===== src/rtl/zdrode_pkg.sv =====
// zdrode_pkg: shared record slicing, TX state encoding and widths for the event byte return path
package zdrode_pkg;
  localparam int SEQ_W = 4;
  localparam int DROP_W = 8;
  typedef enum logic [1:0] {IDLE = 2'd0, HI = 2'd1, LO = 2'd2} tx_state_t;
  function automatic logic [7:0] rec_hi(input logic [15:0] r);
    return r[15:8];
  endfunction
  function automatic logic [7:0] rec_lo(input logic [15:0] r);
    return r[7:0];
  endfunction
endpackage


===== src/rtl/record_fifo.sv =====
// record_fifo: synchronous record FIFO exposing head and the entry behind it
module record_fifo #(
  parameter int W = 16,
  parameter int D = 4,
  parameter int CW = $clog2(D) + 1
) (
  input  logic         clk,
  input  logic         rst,
  input  logic         push,
  input  logic         pop,
  input  logic [W-1:0] din,
  output logic [W-1:0] dout,
  output logic [W-1:0] peek,
  output logic [CW-1:0] count,
  output logic         full,
  output logic         empty
);
  localparam int AW = $clog2(D);
  logic [W-1:0] mem [D];
  logic [AW-1:0] wp, rp;
  logic pe, qe;
  assign full = count == CW'(D);
  assign empty = count == '0;
  assign qe = pop & !empty;
  assign pe = push & (!full | qe);
  assign dout = mem[rp];
  assign peek = mem[rp + AW'(1)];
  always_ff @(posedge clk)
    if (pe) mem[wp] <= din;
  always_ff @(posedge clk)
    if (rst) begin
      wp <= '0;
      rp <= '0;
      count <= '0;
    end else begin
      if (pe) wp <= wp + AW'(1);
      if (qe) rp <= rp + AW'(1);
      count <= count + CW'(pe) - CW'(qe);
    end
endmodule


===== src/rtl/event_byte_tx.sv =====
// event_byte_tx: queues spike/event records and serialises them MSB byte first with valid/ready
module event_byte_tx
  import zdrode_pkg::*;
#(
  parameter int NUM_UNITS = 4,
  parameter int DATA_WIDTH = 16,
  parameter int FIFO_DEPTH = 4,
  parameter int SEND_ALL = 0
) (
  input  logic                   clk,
  input  logic                   rst,
  input  logic                   result_valid,
  input  logic [NUM_UNITS-1:0]   spike_array,
  input  logic [2*NUM_UNITS-1:0] event_array,
  output logic [7:0]             byte_out,
  output logic                   byte_valid,
  input  logic                   byte_ready,
  output logic                   tx_busy,
  output logic                   overflow,
  output logic [DROP_W-1:0]      drop_count
);
  localparam int SW = DATA_WIDTH - 3 * NUM_UNITS;
  localparam int CW = $clog2(FIFO_DEPTH) + 1;
  logic [DATA_WIDTH-1:0] rec, head, peek;
  logic [CW-1:0] count;
  logic full, empty, push, pop, want, valid_n;
  logic [7:0] byte_n;
  logic [SW-1:0] seq;
  tx_state_t state, state_n;
  assign rec = {seq, spike_array, event_array};
  assign want = result_valid & ((SEND_ALL != 0) | (|spike_array) | (|event_array));
  assign push = want & (!full | pop);
  assign tx_busy = (state != IDLE) | (count != '0);
  record_fifo #(.W(DATA_WIDTH), .D(FIFO_DEPTH), .CW(CW)) u_fifo (
    .clk(clk), .rst(rst), .push(push), .pop(pop), .din(rec),
    .dout(head), .peek(peek), .count(count), .full(full), .empty(empty)
  );
  always_comb begin
    state_n = state;
    byte_n = byte_out;
    valid_n = byte_valid;
    pop = 1'b0;
    case (state)
      IDLE: if (!empty) begin
        state_n = HI;
        byte_n = rec_hi(head);
        valid_n = 1'b1;
      end
      HI: if (byte_ready) begin
        state_n = LO;
        byte_n = rec_lo(head);
      end
      LO: if (byte_ready) begin
        pop = 1'b1;
        state_n = count > CW'(1) ? HI : IDLE;
        byte_n = count > CW'(1) ? rec_hi(peek) : byte_out;
        valid_n = count > CW'(1);
      end
      default: begin
        state_n = IDLE;
        valid_n = 1'b0;
      end
    endcase
  end
  always_ff @(posedge clk)
    if (rst) begin
      state <= IDLE;
      byte_out <= '0;
      byte_valid <= 1'b0;
      seq <= '0;
      overflow <= 1'b0;
      drop_count <= '0;
    end else begin
      state <= state_n;
      byte_out <= byte_n;
      byte_valid <= valid_n;
      if (result_valid) seq <= seq + SW'(1);
      if (want & !push) begin
        overflow <= 1'b1;
        drop_count <= drop_count + {7'd0, drop_count != 8'hFF};
      end
    end
endmodule

===== config.mk =====
export PLATFORM = asap7
export DESIGN_NAME = event_byte_tx
export DESIGN_NICKNAME = d
export VERILOG_FILES = /design/src/rtl/zdrode_pkg.sv /design/src/rtl/record_fifo.sv /design/src/rtl/event_byte_tx.sv
export SDC_FILE = /design/constraint.sdc
export NUM_CORES = 1
export LEC_CHECK = 0
export BUFFER_PORTS_ARGS = -buffer_cell BUFx2_ASAP7_75t_R
export CAP_MARGIN = 20
export CORE_MARGIN = 1
export CORE_UTILIZATION = 55
export CORNER = BC
export DETAILED_ROUTE_END_ITERATION = 7
export PLACE_DENSITY = 0.85
export SKIP_CTS_REPAIR_TIMING = 1
export SLEW_MARGIN = 20
export SYNTH_ARGS = -nofsm -noshare
export SYNTH_HDL_FRONTEND = slang
export SYNTH_SLANG_ARGS = --single-unit

===== constraint.sdc =====
# times in ps, capacitances in fF
create_clock -name clk -period 210 [get_ports clk]
set_input_delay 42 -clock clk [delete_from_list [all_inputs] [get_ports clk]]
set_output_delay 42 -clock clk [all_outputs]
set_load 2 [all_outputs]

After elaboration in Yosys (flattened, before gate mapping). Memories as Yosys holds them, arrays and structs flattened. A register that Yosys moved wholly into a read port is not among the register bits. Cells that the tools add are included.

Flip-flop bits (word level): 31. Latch bits: 0. Memory bits (writable): 64. ROM bits: 0. Input port bits: 16. Output and inout port bits: 19. Word-level logic and storage cells: 67. Memories: 1.

Memories: u_fifo.mem (words 4, bits a word 16, rd ports 2, clocked after memory_dff 1, write ports 1, RTL line record_fifo.sv:19) `logic [W-1:0] mem [D];`.

Add/sub/neg operators: 6. $mul: 0. Divide/modulo/power cells: 0. Magnitude comparators: 1. Eq/ne operators: 8. Shift-type cells: 0. Muxes and demuxes: 19. Bitwise logic cells: 10. Reduce and logical (&&, ||, !) cells: 13.

Operators with widths (number): two-way mux 8 bit (4); one-hot mux 8 bit (3 select lines) (1); two-way mux 2 bit (5); adder 8 x 1 -> 8 bit (1); != test 2 bit (second input constant) (4); != test 8 bit (second input constant) (1); OR reduction 8 bit (1); two-way mux 1 bit (7); one-hot mux 2 bit (3 select lines) (1); AND reduction 3 bit (2); nonzero test 3 bit (2); AND 1 bit (5); AND reduction 5 bit (1); adder 2 x 1 -> 2 bit (second input constant) (2); adder 4 x 1 -> 4 bit (second input constant) (1); OR 1 bit (4); OR reduction 4 bit (1); adder 3 x 1 -> 3 bit (1); == test 3 bit (second input constant) (1); greater-than comparator 3 x 1 -> 1 bit (second input constant) (1); zero test 1 bit (3); zero test 3 bit (1); one-hot mux 1 bit (3 select lines) (1); subtractor 3 x 1 -> 3 bit (1); 5 further kinds (5).

Longest topological paths before layout.
Depth after elaboration: 7. Depth in mapped cells: 10. Depth with buffers taken out: 8.

Modules after synthesis. From an unflattened synthesis, not the netlist that was laid out.

Cell total of the unflattened synthesis: 682. Area, all modules: 80.044 µm².

Modules (own cells, without submodules): record_fifo (instances 1, cells each 490, area an instance 57.810 µm², sequential area each 21.287 µm²); event_byte_tx (instances 1, cells each 192, area an instance 22.234 µm², sequential area each 6.998 µm²).

Worst setup path before layout. No wires, ideal clock.

Path type: flip-flop to flip-flop. Start point: register u_fifo.count[1]. End point: register u_fifo.count[2]. Library setup time: 15.0 ps. Arrival: 222.9 ps. Required time: 195.0 ps. Setup slack: -27.9 ps. Stages on the path, launching flop included: 10. Buffers on the path: 1. Period minus slack after synthesis: 237.9 ps. Cells stage by stage: DFFHQNx1 > AND2x2 > OA211x2 > BUFx6f > NOR3x1 > AND2x2 > FAx1 > XNOR2x2 > XNOR2x2 > AND2x2.

Cells in the longest elaborated chain, start to end: 7. Elaborated cells between the ends (all ways): 11. Classes of those cells: 2 x add/sub; 1 x eq/ne; 5 x bitwise; 3 x reduce/logical.

Ends and longest elaborated chain: start: declaration (RTL line record_fifo.sv:14) `output logic [CW-1:0] count,`; start signal: assignment (RTL line record_fifo.sv:38) `count <= count + CW'(pe) - CW'(qe);`; == test 3 bit or zero test 3 bit (tied branches) (RTL line record_fifo.sv:22, record_fifo.sv:23); zero test 1 bit, on equally long branches (RTL line record_fifo.sv:25, event_byte_tx.sv:32, record_fifo.sv:24); OR 1 bit or AND 1 bit (tied branches) (RTL line event_byte_tx.sv:32, record_fifo.sv:24); AND 1 bit or OR 1 bit (tied branches) (RTL line event_byte_tx.sv:32, record_fifo.sv:25); AND 1 bit (RTL line record_fifo.sv:25) `assign pe = push & (!full | qe);`; adder 3 x 1 -> 3 bit (RTL line record_fifo.sv:38); subtractor 3 x 1 -> 3 bit (*) (RTL line record_fifo.sv:38).

Mark *: on every way between the ends. The rest lies on a longest branch, timed or not. A chain may end at the register's enable or synchronous reset.

Final worst setup path.
Start point: register u_fifo.count[1]. End point: memory u_fifo.mem[3][11].

Cells in the longest elaborated chain, start to end: 7. Elaborated cells between the ends (all ways): 11. Classes of those cells: 1 x eq/ne; 2 x mux; 5 x bitwise; 3 x reduce/logical.

Ends and longest elaborated chain: == test 3 bit or zero test 3 bit (tied branches) (RTL line record_fifo.sv:22, record_fifo.sv:23); zero test 1 bit, on equally long branches (RTL line record_fifo.sv:25, event_byte_tx.sv:32, record_fifo.sv:24); OR 1 bit or AND 1 bit (tied branches) (RTL line event_byte_tx.sv:32, record_fifo.sv:24); AND 1 bit or OR 1 bit (tied branches) (RTL line event_byte_tx.sv:32, record_fifo.sv:25); AND 1 bit (*) (RTL line record_fifo.sv:25); two-way mux 1 bit (*) (RTL line record_fifo.sv:29) `if (pe) mem[wp] <= din;`; two-way mux 1 bit (not written as such) (*) (RTL line record_fifo.sv:29); end: declaration (RTL line record_fifo.sv:19).

Marks and branches as above.

==> impl.org <==
** Floorplanning
- The floorplan step set the die width to 13.5 µm.
- The die covers 183 µm².
- Floorplan Core Area :: 130 µm²
- The floorplan has 42 rows.
- Number of top-level pins :: 35
- Initial Util :: 56.3%
- From bottom edge to top edge, the die measures 13.5 µm.

** Final layout
- Net count of the finished layout :: 659
- Across the whole layout, storage elements account for 28.3 µm².
- Area used by multi-input combinational logic :: 40.5 µm²
- Filler-free cell count of the finished design :: 731
- After filler insertion, the fill cell instance count of the layout stands at 595.
- In the final layout, the share of cells above drive strength 1 is 51.9%.
- Post-Route Utilization :: 65.6%
- The finished cells cover 85.1 µm².
- From synthesis to final layout, the design area changed by 16.5%.
- The repair_antennas step left the layout with diodes totalling 0.

** Synth
- After technology mapping, the gate count stands at 575.
- Sequential elements use 38.7% of the synthesized area.
- Net count after synthesis :: 592
- Ys Warns :: 1
- Synthesis inferred 97 register bits.
- Number of distinct library cells after synthesis :: 30
- Summed instance area of the synthesized netlist :: 73.1 µm²
- Yosys top cell area share :: 38.7%
- Averaged over all synthesized cells, the footprint is 0.127 µm².
- Top cells by area, synth :: DFFHQNx1_ASAP7_75t_R 39%, NAND2x1_ASAP7_75t_R 14%, OA21x2_ASAP7_75t_R 12%
- Leading area contributor after synthesis :: DFFHQNx1_ASAP7_75t_R

** Drt
- The detailed router finished its first iteration with 95 violations.
- For this block, the via count after detailed routing is 5125.
- Highest metal layer with signal wires :: M5
- After detailed routing, the number of vias per cell comes to 7.01.
- For this block, the routed nets add up to 1.35 mm of wire.
- In the detailed route, the total length drawn on M4 is 114 µm.
- The detail route stage leaves a number of antenna-violating nets equal to 0.
- For this block, wires on M2 add up to 500 µm.
- After detailed routing, the number of remaining DRC violations is 0.
- For this run, the detailed router's first-pass iteration total came to 3.
- Detail-routed net length per standard cell :: 1.84 µm
- M3 routed WL :: 689 µm

** CTS
- Clock tree from TritonCTS :: done
- Clk buf depth :: 2
- At the later pin of the worst-skew pair, clock insertion delay measures 50 ps.
- Clock root cell :: BUFx4_ASAP7_75t_R
- Clock tree synthesis inserted a total of 9 buffers.
- Clock-pin slew reported for the worst setup and hold paths after clock tree synthesis :: 22 ps
- Counting every sink on the clock net gives 97.
- Number of levels the H-tree was split into :: 3

** Placement
- Number of cells after detailed placement :: 711
- Detail Placement HPWL :: 1.01 mm
- Worst slack, placed :: -37.3 ps
- After detailed placement, the total cell area comes to 82.1 µm².
- The congestion estimate from routability-driven global placement came to 0.557.
- Count of port buffers added during placement :: 34

** Critical path
- The most critical setup path has its startpoint at u_fifo.count[1].
- Startpoint kind of the worst setup timing path :: register
- Endpoint of the worst-slack reg-to-reg timing path :: u_fifo.mem[3][11]
- At the worst endpoint, the arrival time is 257 ps.
- Critical register-to-register path startpoint :: u_fifo.count[1]
- Cells along the critical path :: AND2x2 > OA211x2 > BUFx6f > OR5x1 > BUFx10 > NAND2x2 > OA21x2
- Worst path required time :: 252 ps
- Highest cell delay on the worst timing path :: 45 ps
- By startpoint and endpoint, the worst setup path is classified as register to register.
- The worst setup path is captured at a register.
- Setup slack on the worst flop-to-flop path :: -5 ps
- Of all nets on the critical path, the largest fanout is 16.
- The number of cells on the worst reg-to-reg path is 7.
- The largest individual stage delay along the critical path comes from the cell DFFHQNx2_ASAP7_75t_R.

** STA
- Between clock sinks in the finished design, the worst skew comes to 3.69 ps.
- The worst pin sits at a relative slew slack of 74.0%.
- For the pin with the worst max-slew slack, the measured transition is 83.2 ps.
- Based on the critical path, the design can be clocked at up to 4650 MHz.
- Setup repair after global routing missed its margin :: yes
- Final setup slack of the worst path :: -4.94 ps
- Post-route fraction of the period consumed by the critical path :: 102%
- Setup violations remaining at the end of the flow were counted as 40.
- Final Critical Period :: 215 ps
- Summed over all failing endpoints, the final setup total negative slack is -123 ps.
- Final hold viol count :: 0
- Count of final max-slew check failures :: 0

** Run
- Max-cap violations :: 0

** GRT
- Wire length of the first global-routing pass :: 2.18 mm
- Entering global routing, the biggest net connects 36 pins.
- Across every metal layer, demand over resource in global routing totals 9.28%.
- After global routing the overflow that remains totals 0.
- The via count of the first global-routing pass was 4766.

** Power and ir drop
- Static Leak :: 59.6 nW
- Worst IR Drop VDD :: 13.7 mV
- For this design the ratio of total power to cell area is 42800 nW/µm².

** Hold path
- In this run the most critical hold path is launched from rst.
- The path with the worst hold slack has its endpoint at overflow.
- The path class of the tightest hold or removal check is input port to register.
- Hold Crit Depth :: 2

** Outcome
- The run finished, with violations left.
- The checks that failed: setup timing.
## worst max-delay path, delay by kind of cell, from the launching register on
family | cells | cell delay (ps)
AOI/OAI and AO/OA | 2 | 47
buffers and inverters | 2 | 44
and+or+nand+nor | 3 | 64
DFF | 1 | 45
## sequential cells by signal, summed over array words and instances, names as in the netlist, named ones only
register	cells
byte_valid	1
state	2
u_fifo.wp	2
seq	4
u_fifo.count	3
overflow	1
byte_out	8
u_fifo.mem	64
drop_count	8
u_fifo.rp	2
## worst max-delay path by stage
stage,slack [ps],endpoint
after CTS,-6,tx_busy
after floorplan,-18,u_fifo.count[2]
after global routing,-8,u_fifo.mem[3][10]
after detailed placement,-37,u_fifo.count[2]
after global placement,-36,u_fifo.count[2]
final,-5,u_fifo.mem[3][11]
## layer usage
layer  global-route usage (%)  vias to the layer above
M6                          0                        0
M2                       20.7                     2741
M3                       19.3                      287
M4                       1.66                       34
M7                          0                        -
M1                          -                     2063
M5                       3.42                        0
## area by class of cell
| type | count | area share [%] |
|---|---|---|
| Timing Repair Buffer | 94 | 10.6 |
| Clock buffer | 13 | 1.90 |
| Clock inverter | 3 | 0.291 |
| Sequential cell | 97 | 33.2 |
| Multi-Input combinational cell | 372 | 47.6 |
| Tap cell | 84 | 2.88 |
| Inverter | 68 | 3.49 |
## Yosys cell counts
cell type	number
NAND2x2_ASAP7_75t_R	1
AO32x1_ASAP7_75t_R	1
OR4x1_ASAP7_75t_R	10
NOR2x1_ASAP7_75t_R	7
BUFx2_ASAP7_75t_R	20
AND3x1_ASAP7_75t_R	9
AO221x1_ASAP7_75t_R	1
OR5x1_ASAP7_75t_R	6
NOR3x1_ASAP7_75t_R	2
AOI21x1_ASAP7_75t_R	3
DFFHQNx1_ASAP7_75t_R	97
NAND2x1_ASAP7_75t_R	116
INVx1_ASAP7_75t_R	68
AOI211x1_ASAP7_75t_R	3
OA211x2_ASAP7_75t_R	56
BUFx12f_ASAP7_75t_R	4
AND2x2_ASAP7_75t_R	16
OA21x2_ASAP7_75t_R	87
AO21x1_ASAP7_75t_R	23
AND5x1_ASAP7_75t_R	2
NAND3x1_ASAP7_75t_R	2
OR3x1_ASAP7_75t_R	4
BUFx3_ASAP7_75t_R	4
BUFx6f_ASAP7_75t_R	10
OAI21x1_ASAP7_75t_R	4
AND4x1_ASAP7_75t_R	4
FAx1_ASAP7_75t_R	1
OR2x2_ASAP7_75t_R	6
XOR2x2_ASAP7_75t_R	2
XNOR2x2_ASAP7_75t_R	6
## kinds of logic after synthesis
family	count (synthesis)	share of synthesized area, %
buffers and inverters	106	9.98
flip-flops	97	38.7
AND/OR/NAND/NOR	185	23.2
AO/OA/AOI/OAI	178	26.0
XOR/XNOR	8	1.76
adder cells (fa/ha/maj)	1	0.279
## placed cells by master (no fill, tap or decap), drive strengths merged
cell type	count
OR4	10
NOR2	7
AOI21	3
AO221	1
OA21	87
AND3	9
XNOR2	6
AND2	16
NAND3	2
BUF	107
OA211	56
DFFHQN	97
AND5	2
AND4	4
OR3	4
OAI21	4
INV	71
AO32	1
OR5	6
NOR3	2
AO21	23
XOR2	2
AOI211	3
FA	1
OR2	6
NAND2	117
## metrics by stage
| stage | hold slack (ps) | power [W] |
|---|---|---|
| detailed placement | 36.3 | 0.00317 |
| CTS | 5.45 | 0.00358 |
| finish | 7.46 | 0.00364 |
| global route | 4.95 | 0.00375 |
| global placement | 36.0 | 0.00313 |
| floorplan | 35.3 | 0.00297 |
## power by group
| group | leakage (nW) | total [W] | internal (W) | switching (W) |
|---|---|---|---|---|
| logic | 43.4 | 0.00166 | 0.00101 | 0.000647 |
| clock network | 1.49 | 0.000440 | 0.000198 | 0.000242 |
| registers | 14.7 | 0.00154 | 0.00122 | 0.000321 |
| total | 59.6 | 0.00364 | 0.00243 | 0.00121 |
Note: power is estimated with default switching activity, not from simulation.
